## src/rtl/kairo_apb_arb.sv

```systemverilog
// Three-requester arbiter onto one VALID/READY APB-style bus: round-robin (or S0-priority)
// grant held until completion, with a BUSY timeout that forces an error completion.
module kairo_apb_arb #(
  parameter int unsigned TIMEOUT_CYCLES = 1024,
  parameter logic [31:0] ERR_RDATA      = 32'hDEAD_BEEF,
  parameter bit          PRIO_S0        = 1'b0
) (
  input  logic        CLK,
  input  logic        RST_N,
  input  logic        S0_APB_VALID,
  input  logic [3:0]  S0_APB_WSTB,
  input  logic [31:0] S0_APB_ADDR,
  input  logic [31:0] S0_APB_WDATA,
  output logic        S0_APB_READY,
  output logic [31:0] S0_APB_RDATA,
  input  logic        S1_APB_VALID,
  input  logic [3:0]  S1_APB_WSTB,
  input  logic [31:0] S1_APB_ADDR,
  input  logic [31:0] S1_APB_WDATA,
  output logic        S1_APB_READY,
  output logic [31:0] S1_APB_RDATA,
  input  logic        S2_APB_VALID,
  input  logic [3:0]  S2_APB_WSTB,
  input  logic [31:0] S2_APB_ADDR,
  input  logic [31:0] S2_APB_WDATA,
  output logic        S2_APB_READY,
  output logic [31:0] S2_APB_RDATA,
  output logic        M_APB_VALID,
  output logic [3:0]  M_APB_WSTB,
  output logic [31:0] M_APB_ADDR,
  output logic [31:0] M_APB_WDATA,
  input  logic        M_APB_READY,
  input  logic [31:0] M_APB_RDATA,
  output logic        TIMEOUT_ERR,
  output logic [31:0] ERR_ADDR
);

  localparam int unsigned   TW     = $clog2(TIMEOUT_CYCLES) + 1;
  localparam logic [TW-1:0] T_LAST = (TIMEOUT_CYCLES > 0) ? TW'(TIMEOUT_CYCLES - 1) : '0;

  typedef enum logic {IDLE, BUSY} state_t;

  state_t        state, state_nxt;
  logic [1:0]    gnt, gnt_nxt, last, last_nxt, win;
  logic [TW-1:0] tcnt, tcnt_nxt;
  logic [31:0]   err_addr, err_addr_nxt;

  logic [2:0]  req;
  logic        busy, sel_valid, tmo, m_valid, done, resp;
  logic [3:0]  sel_wstb;
  logic [31:0] sel_addr, sel_wdata, resp_data;

  assign req  = {S2_APB_VALID, S1_APB_VALID, S0_APB_VALID};
  assign busy = (state == BUSY);

  // NOTE: every always_comb output gets a default first so no path can infer a latch.
  always_comb begin
    sel_valid = S0_APB_VALID;
    sel_wstb  = S0_APB_WSTB;
    sel_addr  = S0_APB_ADDR;
    sel_wdata = S0_APB_WDATA;
    case (gnt)
      2'd1: begin
        sel_valid = S1_APB_VALID;
        sel_wstb  = S1_APB_WSTB;
        sel_addr  = S1_APB_ADDR;
        sel_wdata = S1_APB_WDATA;
      end
      2'd2: begin
        sel_valid = S2_APB_VALID;
        sel_wstb  = S2_APB_WSTB;
        sel_addr  = S2_APB_ADDR;
        sel_wdata = S2_APB_WDATA;
      end
      default: begin
      end
    endcase
  end

  // Search starts just after the last completed requester; only meaningful when |req.
  always_comb begin
    win = 2'd0;
    if (PRIO_S0 && req[0]) begin
      win = 2'd0;
    end else if (PRIO_S0) begin
      if (last == 2'd1) win = req[2] ? 2'd2 : 2'd1;
      else              win = req[1] ? 2'd1 : 2'd2;
    end else begin
      case (last)
        2'd0:    win = req[1] ? 2'd1 : (req[2] ? 2'd2 : 2'd0);
        2'd1:    win = req[2] ? 2'd2 : (req[0] ? 2'd0 : 2'd1);
        default: win = req[0] ? 2'd0 : (req[1] ? 2'd1 : 2'd2);
      endcase
    end
  end

  // A READY arriving in the timeout cycle takes precedence over the forced error.
  assign tmo       = (TIMEOUT_CYCLES > 0) && busy && sel_valid && !M_APB_READY && (tcnt == T_LAST);
  assign m_valid   = busy && sel_valid && !tmo;
  assign done      = m_valid && M_APB_READY;
  assign resp      = done || tmo;
  assign resp_data = done ? M_APB_RDATA : ERR_RDATA;

  assign M_APB_VALID  = m_valid;
  assign M_APB_WSTB   = busy ? sel_wstb  : 4'd0;
  assign M_APB_ADDR   = busy ? sel_addr  : 32'd0;
  assign M_APB_WDATA  = busy ? sel_wdata : 32'd0;
  assign S0_APB_READY = resp && (gnt == 2'd0);
  assign S1_APB_READY = resp && (gnt == 2'd1);
  assign S2_APB_READY = resp && (gnt == 2'd2);
  assign S0_APB_RDATA = S0_APB_READY ? resp_data : 32'd0;
  assign S1_APB_RDATA = S1_APB_READY ? resp_data : 32'd0;
  assign S2_APB_RDATA = S2_APB_READY ? resp_data : 32'd0;
  assign TIMEOUT_ERR  = tmo;
  assign ERR_ADDR     = err_addr;

  always_comb begin
    state_nxt    = state;
    gnt_nxt      = gnt;
    last_nxt     = last;
    tcnt_nxt     = tcnt;
    err_addr_nxt = err_addr;
    case (state)
      IDLE: begin
        tcnt_nxt = '0;
        if (|req) begin
          gnt_nxt   = win;
          state_nxt = BUSY;
        end
      end
      BUSY: begin
        if (!sel_valid) begin
          state_nxt = IDLE;
          tcnt_nxt  = '0;
        end else if (resp) begin
          last_nxt  = gnt;
          state_nxt = IDLE;
          tcnt_nxt  = '0;
          if (tmo) err_addr_nxt = sel_addr;
        end else if (tcnt != '1) begin
          tcnt_nxt = tcnt + 1'b1;
        end
      end
    endcase
  end

  // NOTE: state uses non-blocking assignments; reset is synchronous, sampled on the clock edge.
  always_ff @(posedge CLK) begin
    if (!RST_N) begin
      state    <= IDLE;
      gnt      <= 2'd0;
      last     <= 2'd2;
      tcnt     <= '0;
      err_addr <= 32'd0;
    end else begin
      state    <= state_nxt;
      gnt      <= gnt_nxt;
      last     <= last_nxt;
      tcnt     <= tcnt_nxt;
      err_addr <= err_addr_nxt;
    end
  end

endmodule

```

## config.mk

```make
export PLATFORM = ihp-sg13g2
export DESIGN_NAME = kairo_apb_arb
export DESIGN_NICKNAME = d
export VERILOG_FILES = /design/src/rtl/kairo_apb_arb.sv
export SDC_FILE = /design/constraint.sdc
export NUM_CORES = 1
export LEC_CHECK = 0
export BUFFER_PORTS_ARGS = -buffer_cell sg13g2_buf_4
export CORE_MARGIN = 20
export CORE_UTILIZATION = 41
export CTS_CLUSTER_DIAMETER = 200
export DETAILED_ROUTE_END_ITERATION = 16
export PLACE_DENSITY = 0.8
export REMOVE_ABC_BUFFERS = 1
export SLEW_MARGIN = 15
export SYNTH_ARGS = -nofsm -noshare
export SYNTH_HDL_FRONTEND = slang
export SYNTH_SLANG_ARGS = --single-unit
export TNS_END_PERCENT = 10
```

## constraint.sdc

```tcl
create_clock -name CLK -period 1.2 [get_ports CLK]
set_input_delay 0.18 -clock CLK [delete_from_list [all_inputs] [get_ports CLK]]
set_output_delay 0.18 -clock CLK [all_outputs]
set_load 0.01 [all_outputs]
```

Word-level counts from Yosys, hierarchy flattened
Cells that the tools add are included.
{ "word_totals": {"regBits": 48, "elab_cells": 56, "input_bits": 242, "out_inout_bits": 201} }
{ "op_classes": {"muxes": 26, "reduce_logical": 17, "n_addsub": 1, "n_eq_ne": 6, "bitwise_logic": 1} }
{ "ops": {"columns": ["operator", "count"], "rows": [
  ["2-to-1 mux 32 bit", 6],
  ["one-hot mux 32 bit (2 select lines)", 2],
  ["2-to-1 mux 11 bit", 3],
  ["one-hot mux 11 bit (2 select lines)", 1],
  ["adder 11 x 1 -> 11 bit, second input constant", 1],
  ["== test 11 x 10 -> 1 bit, second input constant", 1],
  ["!= test 11 bit, second input constant", 1],
  ["2-to-1 mux 2 bit", 5],
  ["logical AND 1 bit", 8],
  ["one-hot mux 4 bit (2 select lines)", 1],
  ["== test 2 x 1 -> 1 bit, second input constant", 2],
  ["zero test 2 bit", 2],
  ["2-to-1 mux 1 bit", 4],
  ["2-to-1 mux 4 bit", 1],
  ["!= test 4 x 2 -> 1 bit, second input constant", 1],
  ["one-hot mux 1 bit (2 select lines)", 2],
  ["one-hot mux 2 bit (2 select lines)", 1],
  ["AND reduction 4 bit", 1],
  ["AND reduction 3 bit", 1],
  ["OR reduction 3 bit", 1],
  ["== test 2 bit, second input constant", 1],
  ["zero test 1 bit", 2],
  ["AND reduction 2 bit", 1],
  ["logical OR 1 bit", 1],
  ["inverter 1 bit", 1]
]} }

Depth between registers and ports, before layout
Gate-level depths: netlist of the first run.
{ "depth": {"ltp_word": 12, "depth_mapped": 9, "depth_no_buf": 5} }

Worst setup path before layout of the first run
OpenSTA, ideal clock, no wires.
{ "synth_path": {"path_type": "reg-to-output", "startpoint": "register tcnt[1]", "endpoint": "output port S0_APB_RDATA[18]", "stages_incl_launch_ff": 10, "path_slack_ps": -65, "t_required_ps": 1020, "n_path_buf": 4, "arrival_time_ps": 1085, "path_cell_list": "dfrbpq_1 -> and4_1 -> buf_8 -> nand4_1 -> a21oi_2 -> buf_8 -> buf_16 -> buf_16 -> a21oi_2 -> nor2_1"} }
{ "synth_via": {"elab_chain_cells": 8, "word_cells_on_any_way": 9, "classes_between": "1 x eq/ne; 2 x mux; 6 x reduce/logical"} }
{ "synth_lines": {"columns": ["item", "line_no", "text"], "rows": [
  ["start: declaration", "45", "logic [TW-1:0] tcnt, tcnt_nxt;"],
  ["start signal: assignment", "159", "tcnt <= tcnt_nxt;"],
  ["== test 11 x 10 -> 1 bit (*)", "98", "assign tmo = (TIMEOUT_CYCLES > 0) && busy && sel_valid && !M_APB_READY && (tcnt == T_LAST);"],
  ["logical AND 1 bit (*)", "98", null],
  ["zero test 1 bit", "99", "assign m_valid = busy && sel_valid && !tmo;"],
  ["logical AND 1 bit", "99", null],
  ["logical AND 1 bit", "100", "assign done = m_valid && M_APB_READY;"],
  ["logical OR 1 bit", "101", "assign resp = done || tmo;"],
  ["logical AND 1 bit", "108", "assign S0_APB_READY = resp && (gnt == 2'd0);"],
  ["2-to-1 mux 32 bit (*)", "111", "assign S0_APB_RDATA = S0_APB_READY ? resp_data : 32'd0;"],
  ["end: declaration", "15", "output logic [31:0] S0_APB_RDATA,"]
]} }
Mark *: on every way between the ends. The rest lies on a longest branch, timed or not.

Worst setup path after layout of the first run
{ "layout_path": {"startpoint": "register tcnt[9]", "endpoint": "output port S1_APB_RDATA[15]"} }
{ "layout_via": {"elab_chain_cells": 8, "word_cells_on_any_way": 9, "classes_between": "1 x eq/ne; 2 x mux; 6 x reduce/logical"} }
{ "layout_lines": {"columns": ["item", "line_no", "text"], "rows": [
  ["== test 11 x 10 -> 1 bit (*)", "98", null],
  ["logical AND 1 bit (*)", "98", null],
  ["zero test 1 bit", "99", null],
  ["logical AND 1 bit", "99", null],
  ["logical AND 1 bit", "100", null],
  ["logical OR 1 bit", "101", null],
  ["logical AND 1 bit", "109", "assign S1_APB_READY = resp && (gnt == 2'd1);"],
  ["2-to-1 mux 32 bit (*)", "112", "assign S1_APB_RDATA = S1_APB_READY ? resp_data : 32'd0;"],
  ["end: declaration", "21", "output logic [31:0] S1_APB_RDATA,"]
]} }
Marks and branches as above.

==> results of run 1 <==
## worst register-to-register path: stages (launching register included)
cell and delay [ps]:
dfrbpq_1 180, nor2b_1 140, nand4_1 170, buf_1 120, a21oi_2 90, buf_1 110
buf_2 90, buf_8 100, buf_16 90, mux2_1 160, and2_1 80
## timing repair
| action | CTS | global route |
|---|---|---|
| setup buffers | 13 | 5 |
| resized for setup | 136 | 140 |
| gates cloned | 0 | 0 |
| setup endpoints to repair | 203 | 209 |
| pin swaps | 48 | 64 |
## flip-flops by register name, indices dropped and copies added (netlist names)
| name | flops |
|---|---|
| tcnt | 11 |
| ERR_ADDR | 32 |
| last | 2 |
| gnt | 2 |
| busy | 1 |
## metal layers
metal	vias up	global-route usage, %	share of wire (%)
Metal5	-	0	0
Metal4	0	0.02282	2.8
Metal3	171	19.48	43
Metal2	3252	31.86	54
Metal1	3852	-	-
## layout make-up
type                            instances  area, µm²  area share [%]
Timing Repair Buffer                  618       9223           46.79
Multi-Input combinational cell        674       7561           38.36
Sequential cell                        48       2355           11.95
Tie cell                               48      348.4           1.767
Clock buffer                            9      212.3           1.077
Inverter                                2      10.89         0.05523
## stage by stage
stage	setup TNS [ps]	hold WS [ps]	worst slack, ps
global placement	-10990	341.1	-131.9
floorplan	-591470	266.5	-3291
global route	-55450	179.4	-409.5
finish	-40150	187.9	-340.4
CTS	-35390	180.6	-263.6
detailed placement	-14870	345.4	-155.5
## Yosys cell counts
library cell	instances	area, µm²
and2_1	128	1161
nor2_1	113	820.1
mux2_1	105	1905
a21oi_1	84	762.0
o21ai_1	70	635.0
dfrbpq_1	48	2351
nand2_1	43	312.1
nor2b_1	43	390.1
buf_1	38	275.8
nand2b_1	37	335.7
buf_2	21	190.5
a21oi_2	20	290.3
buf_16	6	272.2
buf_8	6	141.5
nor3_1	5	45.36
buf_4	4	58.06
nand3_1	4	36.29
nor2_2	4	43.55
and3_1	3	38.10
and4_1	3	43.55
nand4_1	3	32.66
xnor2_1	3	43.55
inv_1	2	10.89
or2_1	2	18.14
a21o_1	1	12.70
a22oi_1	1	10.85
nand3b_1	1	12.70
tiehi	1	7.258
xor2_1	1	14.52
## kinds of logic (layout without fill, tap and decap cells)
group	after synthesis	count (layout)	synth area share (%)
and+or+nand+nor	389	389	32.03
AOI/OAI and AO/OA	176	176	16.66
muxes	105	105	18.55
buffers and inverters	77	629	9.239
DFF	48	48	22.89
xor gates and xnor gates	4	4	0.5653
other	1	48	0.07066
## power by group through the flow
stage / registers [W] / logic (W) / clock network [W]
2_1_floorplan: 0.00236 / 0.00101 / 0
3_3_place_gp: 0.00221 / 0.00220 / 0
3_5_place_dp: 0.00221 / 0.00223 / 0
4_1_cts: 0.00219 / 0.00239 / 0.000947
5_1_grt: 0.00219 / 0.00279 / 0.00100
6_report: 0.00219 / 0.00262 / 0.000932
## worst paths after layout
kind | startpoint | endpoint | slack [ps] | cells after the start
max | tcnt[9] | S1_APB_RDATA[15] | -340 | 9
min | RST_N | tcnt[10] | 190 | 2
max reg2reg | tcnt[9] | ERR_ADDR[6] | -230 | 10
min reg2reg | tcnt[6] | tcnt[6] | 370 | 3
==> qor.txt, run 1 <==
Final period utilization = 128.4%
Fraction of layout cells with a size suffix above 1 = 52.39%
H-tree depth = 3
Final HPWL DP = 33,640 µm
DR iter-0 viols = 287
Top cell family by delay on the critical path = buffers and inverters
Max incr delay on CP = 180 ps
Pin count of the biggest net entering global routing = 9
Antenna diodes = 0
Fin crit period = 1540 ps
Vias in the first global route = 7,080
Peak supply drop = 9.034 mV
CP max stage cell = dfrbpq_1
F_max = 649.2 MHz
Clock skew = 4.813 ps
Clk buf depth = 2
Sequential area share after synthesis = 22.89%
Via count = 7,275
Drt total wl = 39,900 µm
Layout Utilization = 80.53%
Routed Antenna Nets = 0
Total Nets Final = 1,643
Root buffer cell = buf_8
Total core area = 0.02447 mm²
Fin. Hold Viols = 0
Fill cells = 978
Failing checks = negative setup slack
Grt total ovfl = 0
Final Setup Violations = 203
Area grow syn2layout = 91.89%
CTS tree = done
Final Worst Setup Slack = -340.4 ps
Comb pwr share = 45.7%
WS Path Type = flop to primary output
Die area = 0.03932 mm²
GPL Wtd Cong = 0.6459
RSZ-0062 raised after global routing = true
Slew margin rel. = 91.32%
Internal = 0.004245 W
Yosys warns = 1
Netlist Area Pre-Place = 0.01027 mm²
# IOs = 443
Switching portion of total power = 26.09%
Routed wire per std cell = 28.52 µm
Reg power frac = 38.1%
Synth Register Bits = 48
PD cells = 291.5 mW/mm²
Row Count = 41
Fin. max-slew vios = 0
Worst setup SP type = flop
CP Data Required Time = 1020 ps
Worst slew pin tran = 217.6 ps
CP endpoint kind = primary output
Placed Instances = 1,375
Antenna violations before repair = 0
Initial Utilization = 41.97%
P_leak = 549.5 nW
DRC viols = 0
Chip width = 198.3 µm
CP max FO = 8
Vias per inst = 5.200
Fin cells = 1,399
Metal2 WL = 21,450 µm
Most frequent cells in the layout = buf_4, and2_1, mux2_1
Post-layout instance area = 0.01971 mm²
Post-DP Area = 0.01783 mm²
Gr usage total = 12.49%
CTS Buf Count = 9
Global-route wire length before repair = 54,750 µm
Net Sw Power = 0.001499 W
Clock power frac = 16.2%
Design Power = 0.005745 W
Data arrival, critical path = 1360 ps
Post-Synthesis Cells = 800
Max-Cap Viols = 0
Sink Count = 48
PortBufs = 442
Most common cell after layout, fill and taps aside = buf_4
Outcome = finished with violations
WL Metal4 = 1133 µm
Yosys cell types = 29
Routed wl Metal3 = 17,320 µm
Critical path, cell by cell = nor2b_1, nand4_1, buf_1, a21oi_2, buf_8, buf_16, a21oi_2, nor2_2, buf_4
Max-fanout violation count = 0
Worst Hold Class = input port to flop
Cell mode on critical path = a21oi_2
First-pass detailed-route iteration total = 4
CP bufs+invs = 4
Cts hold-fix bufs = 0
Clk Latency, worst-skew pair = 170 ps
Mean Syn Cell Area = 12.84 µm²
N_taps = 0
Worst-path clk slew = 30 ps
Die H = 198.3 µm
(Power assumes the default switching activity.)
==> run 2, diff against run 1 <==
TNS_END_PERCENT = 1   (was 10)
==> qor.txt, run 2 (synthesized netlist as in run 1, its figures left out) <==
Post-layout instance area = 0.01980 mm² (+0.43%)
P_leak = 547.4 nW (-0.39%)
Final period utilization = 125.7% (-2.6 points)
Layout Utilization = 80.88% (+0.35 points)
Die area = 0.03932 mm² (unchanged)
Most frequent cells in the layout = buf_4, and2_1, mux2_1
Row Count = 41 (unchanged)
Antenna violations before repair = 0 (unchanged)
Global-route wire length before repair = 55,230 µm (+0.88%)
Sink Count = 48 (unchanged)
Die H = 198.3 µm (unchanged)
Fin. Hold Viols = 0 (unchanged)
Cts hold-fix bufs = 0 (unchanged)
Data arrival, critical path = 1330 ps (-30 ps)
Antenna diodes = 0 (unchanged)
Max Used Layer = Metal4
Max-fanout violation count = 0 (unchanged)
Multi-input logic area = 0.007571 mm² (+0.14%)
RSZ-0062 raised after global routing = true
CP endpoint kind = primary output
Clk buf depth = 2 (unchanged)
R2r setup slk = -210 ps (+20 ps)
Initial Utilization = 41.97% (unchanged)
Metal2 WL = 21,460 µm (about the same)
Reg area = 0.002355 mm² (unchanged)
Drt total wl = 39,870 µm (about the same)
CP Data Required Time = 1020 ps (about the same)
Outcome = finished with violations
Routed wl Metal3 = 17,210 µm (-0.67%)
Reg2Reg Depth = 13 (+3)
N_taps = 0 (unchanged)
DRC viols = 0 (unchanged)
Fin. max-slew vios = 0 (unchanged)
Gr usage total = 12.59% (+0.11 points)
Final Worst Setup Slack = -308.9 ps (+31.53 ps)
Total core area = 0.02447 mm² (unchanged)
Beginning of the critical path = tcnt[3]
Post-DP Area = 0.01783 mm² (unchanged)
Place WS = -155.5 ps (unchanged)
H-tree depth = 3 (unchanged)
Fin crit period = 1509 ps (-31.53 ps)
Grt total ovfl = 0 (unchanged)
Slew margin rel. = 89.76% (-1.6 points)
WL Metal4 = 1194 µm (+5.4%)
Fill cells = 963 (-1.5%)
Final HPWL DP = 33,640 µm (unchanged)
Clk Latency, worst-skew pair = 170 ps (about the same)
Pin count of the biggest net entering global routing = 9 (unchanged)
PortBufs = 442 (unchanged)
First-pass detailed-route iteration total = 4 (unchanged)
Max-Cap Viols = 0 (unchanged)
Worst setup SP type = flop
CTS Buf Count = 9 (unchanged)
WS Path Type = flop to primary output
CTS tree = done
GPL Wtd Cong = 0.6459 (unchanged)
# IOs = 443 (unchanged)
Max reg flops = 32 (unchanged)
Worst slew pin tran = 256.7 ps (+39.05 ps)
Chip width = 198.3 µm (unchanged)
Vias in the first global route = 7,116 (+0.51%)
Total Nets Final = 1,642 (-0.061%)
Max incr delay on CP = 180 ps (about the same)
Clock skew = 4.382 ps (-0.4304 ps)
Vias per inst = 5.235 (+0.66%)
R2r startpoint = tcnt[3]
CP max FO = 7 (-1)
Fin cells = 1,398 (-0.071%)
PD cells = 292.2 mW/mm² (+0.24%)
Fraction of layout cells with a size suffix above 1 = 52.50% (+0.11 points)
Via count = 7,318 (+0.59%)
Placed Instances = 1,375 (unchanged)
Routed wire per std cell = 28.52 µm (about the same)
Worst-path clk slew = 30 ps (about the same)
Min Hold Slack = 188.7 ps (+0.8440 ps)
Area grow syn2layout = 92.72%
F_max = 662.8 MHz (+2.1%)
DR iter-0 viols = 341 (+19%)
Root buffer cell = buf_8
Critical path, cell by cell = and4_1, nand4_1, buf_1, a21oi_2, buf_8, buf_8, nor2_2, nor2_2, buf_4
Failing checks = negative setup slack
Reg2reg end = busy
Critical Path End = S0_APB_READY
Worst Hold Class = input port to flop
Routed Antenna Nets = 0 (unchanged)
Most common cell after layout, fill and taps aside = buf_4
CP max stage cell = dfrbpq_1
Peak supply drop = 9.629 mV (+6.6%)
Final Setup Violations = 203 (unchanged)
-- run 2: layer usage --
| metal | up-vias | global-route usage [%] |
|---|---|---|
| Metal1 | 3860 | - |
| Metal2 | 3265 | 32.38 |
| Metal3 | 193 | 19.46 |
| Metal4 | 0 | 0.02282 |
| Metal5 | - | 0 |
-- run 2: worst max-delay path: cells and delay by family (launching register included) --
kind	cells	cell delay (ps)
compound gates	1	90
simple gates	4	450
buf+inv	4	450
flops	1	180
-- run 2: layout make-up --
cell class	instances	share of cell area [%]
repair buffers	617	46.97
clock buffers	9	1.072
inverters	2	0.05500
tie cells	48	1.760
flip-flops and latches	48	11.90
multi-input cells	674	38.25
-- run 2: how the worst min path moves through the flow --
| stage | start | slack, ps | cells past startpoint | end |
|---|---|---|---|---|
| 3_5_place_dp | tcnt[10] | 350 | 2 | tcnt[10] |
| 2_1_floorplan | RST_N | 270 | 1 | ERR_ADDR[0] |
| 4_1_cts | RST_N | 180 | 2 | busy |
| 5_1_grt | RST_N | 170 | 2 | busy |
| 3_3_place_gp | tcnt[10] | 340 | 2 | tcnt[10] |
| 6_report | RST_N | 190 | 2 | busy |
-- run 2: per-stage QoR --
| stage | total power [W] | TNS, ps |
|---|---|---|
| floorplan | 0.003375 | -591470 |
| global placement | 0.004408 | -10990 |
| detailed placement | 0.004440 | -14870 |
| CTS | 0.005658 | -34530 |
| global route | 0.006023 | -54330 |
| finish | 0.005784 | -38140 |
-- run 2: timing repair --
action / CTS / global route
pin swaps: 63 / 61
endpoints found under the setup margin: 203 / 209
gates resized for setup: 184 / 99
setup buffers: 13 / 4
-- run 2: report_power, final --
part,switching [W],total (W),internal [W]
Clock,0.000376,0.000927,0.000551
Combinational,0.00112,0.00267,0.00155
Sequential,0.00000922,0.00219,0.00218
==> run 3, diff against run 2 <==
BUFFER_PORTS_ARGS = unset   (was -buffer_cell sg13g2_buf_4)
CAP_MARGIN = 20   (was unset)
CORE_UTILIZATION = 56   (was 41)
DONT_BUFFER_PORTS = 1   (was unset)
PLACE_DENSITY = 0.84   (was 0.8)
==> qor.txt, run 3 (synthesized netlist as in run 1, its figures left out) <==
Outcome = finished with violations
Failing checks = negative setup slack
Placed Instances = 922 (-33%)
Die H = 175.4 µm (-12%)
Critical Path End = S0_APB_RDATA[9]
Max-Cap Viols = 0 (unchanged)
GPL Wtd Cong = 0.6829 (+5.7%)
CP Data Required Time = 1020 ps (about the same)
DR iter-0 viols = 601 (+76%)
Place WS = -293.6 ps (-138.0 ps)
Routed Antenna Nets = 0 (unchanged)
Setup tns final = -50,660 ps (-12,520 ps)
CP endpoint kind = primary output
Root buffer cell = buf_4
N_taps = 0 (unchanged)
Chip width = 175.4 µm (-12%)
Most common cell after layout, fill and taps aside = mux2_1
Fin crit period = 1617 ps (+107.8 ps)
PD cells = 354.8 mW/mm² (+21%)
Cts hold-fix bufs = 0 (unchanged)
PortBufs = 0 (-100%)
Die area = 0.03078 mm² (-22%)
Reg2reg end = busy
RSZ-0062 raised after global routing = true
Total Nets Final = 1,197 (-27%)
Crit path depth = 10 (+1)
Worst hold start = RST_N
Antenna diodes = 0 (unchanged)
Grt total ovfl = 0 (unchanged)
Row Count = 35 (-15%)
Beginning of the critical path = tcnt[4]
DRC viols = 0 (unchanged)
Final period utilization = 134.7% (+9.0 points)
F_max = 618.6 MHz (-6.7%)
Via count = 6,137 (-16%)
Top cell family by delay on the critical path = buffers and inverters
Fin. max-slew vios = 0 (unchanged)
Final Worst Setup Slack = -416.7 ps (-107.8 ps)
Worst setup SP type = flop
Gr usage total = 13.57% (+0.98 points)
Post-layout instance area = 0.01267 mm² (-36%)
Max reg flops = 32 (unchanged)
Max incr delay on CP = 190 ps (about the same)
WS Path Type = flop to primary output
Routed wire per std cell = 34.74 µm (+22%)
Peak supply drop = 4.529 mV (-53%)
Initial Utilization = 57.56% (+16 points)
Vias per inst = 6.440 (+23%)
R2r setup slk = -370 ps (-160 ps)
First-pass detailed-route iteration total = 5 (+1)
Worst-path clk slew = 50 ps (+20 ps)
Fraction of layout cells with a size suffix above 1 = 32.32% (-20 points)
Sink Count = 48 (unchanged)
Clk buf depth = 2 (unchanged)
Most frequent cells in the layout = mux2_1, nor2_2, buf_1
Post-DP Area = 0.01122 mm² (-37%)
Final Setup Violations = 204 (+0.49%)
Reg2Reg Depth = 16 (+3)
CTS Buf Count = 9 (unchanged)
Critical path, cell by cell = and4_1, nand4_1, buf_1, a21oi_2, buf_8, buf_16, buf_16, a21oi_2, nor2_2, buf_2
CP max stage cell = dfrbpq_1
Vias in the first global route = 5,789 (-19%)
Drt total wl = 33,110 µm (-17%)
Fin cells = 953 (-32%)
Final HPWL DP = 26,910 µm (-20%)
Area grow syn2layout = 23.35%
P_leak = 434.5 nW (-21%)
Antenna violations before repair = 0 (unchanged)
Fin. Hold Viols = 0 (unchanged)
Clk Latency, worst-skew pair = 230 ps (+60 ps)
Max-fanout violation count = 0 (unchanged)
Layout Utilization = 71.00% (-9.9 points)
Slew margin rel. = 89.56% (-0.20 points)
CP max FO = 7 (unchanged)
Data arrival, critical path = 1440 ps (+110 ps)
Total core area = 0.01784 mm² (-27%)
Global-route wire length before repair = 46,470 µm (-16%)
H-tree depth = 3 (unchanged)
CP bufs+invs = 5 (+1)
Worst Hold Class = input port to flop
# IOs = 443 (unchanged)
R2r startpoint = tcnt[4]
Pin count of the biggest net entering global routing = 42 (+33)
Clock skew = 5.103 ps (+0.7204 ps)
CTS tree = done
Worst slew pin tran = 261.7 ps (+4.964 ps)
run 3: cell count changes in the layout (fill, tap and decap cells not counted), moves of 6 or more:
cell | before | now
a21oi_1 | 46 | 59
a21oi_2 | 58 | 45
nor2_2 | 100 | 86
nand2_2 | 12 | 1
and2_2 | 1 | 69
buf_16 | 11 | 5
buf_4 | 421 | 22
buf_2 | 39 | 33
and2_1 | 127 | 59
nor2_1 | 17 | 31
buf_8 | 87 | 43
nand2_1 | 31 | 42
buf_1 | 68 | 78
run 3: area by class of cell:
type / count / area [µm²]
clock buffer: 9 / 130.6
fill: 805 / 5175
inverter: 2 / 10.89
multi-input combinational: 674 / 7530
sequential: 48 / 2355
tie: 48 / 348.4
timing repair buffer: 172 / 2295
run 3: through the flow:
step,total power (W),hold slack (ps)
6_report,0.004495,37.69
2_1_floorplan,0.003375,266.5
5_1_grt,0.004698,38.85
3_5_place_dp,0.003573,292.1
4_1_cts,0.004402,38.95
3_3_place_gp,0.003540,289.9
run 3: how the worst min path moves through the flow:
stage / to / slack, ps / cells past startpoint
floorplan: ERR_ADDR[0] / 270 / 1
global placement: ERR_ADDR[11] / 290 / 1
detailed placement: ERR_ADDR[9] / 290 / 1
CTS: ERR_ADDR[9] / 40 / 1
global route: ERR_ADDR[7] / 40 / 1
finish: ERR_ADDR[7] / 40 / 1
run 3: layer usage:
layer / track usage (%) / vias to the layer above / wire length [µm]
Metal4: 1.104 / 10 / 1744
Metal1: - / 2960 / -
Metal5: 0 / - / 62
Metal2: 33.78 / 2889 / 16860
Metal3: 21.02 / 278 / 14450
run 3: worst reg2reg max path, delay by kind of cell (launching register included):
| kind | cells | stage delay [ps] |
|---|---|---|
| AOI/OAI and AO/OA | 1 | 90 |
| and+or+nand+nor | 3 | 350 |
| DFF | 1 | 190 |
| buffers and inverters | 12 | 830 |
run 3: where the power goes:
group          internal (W)  switching [W]
sequential          0.00217     0.00000884
clock              0.000276       0.000333
combinational      0.000817       0.000889
total               0.00326        0.00123
run 3: what timing repair did:
item,in CTS,in global routing
endpoints found under the setup margin,201,213
pin swaps,75,32
setup buffers,17,7
gates resized for setup,219,64
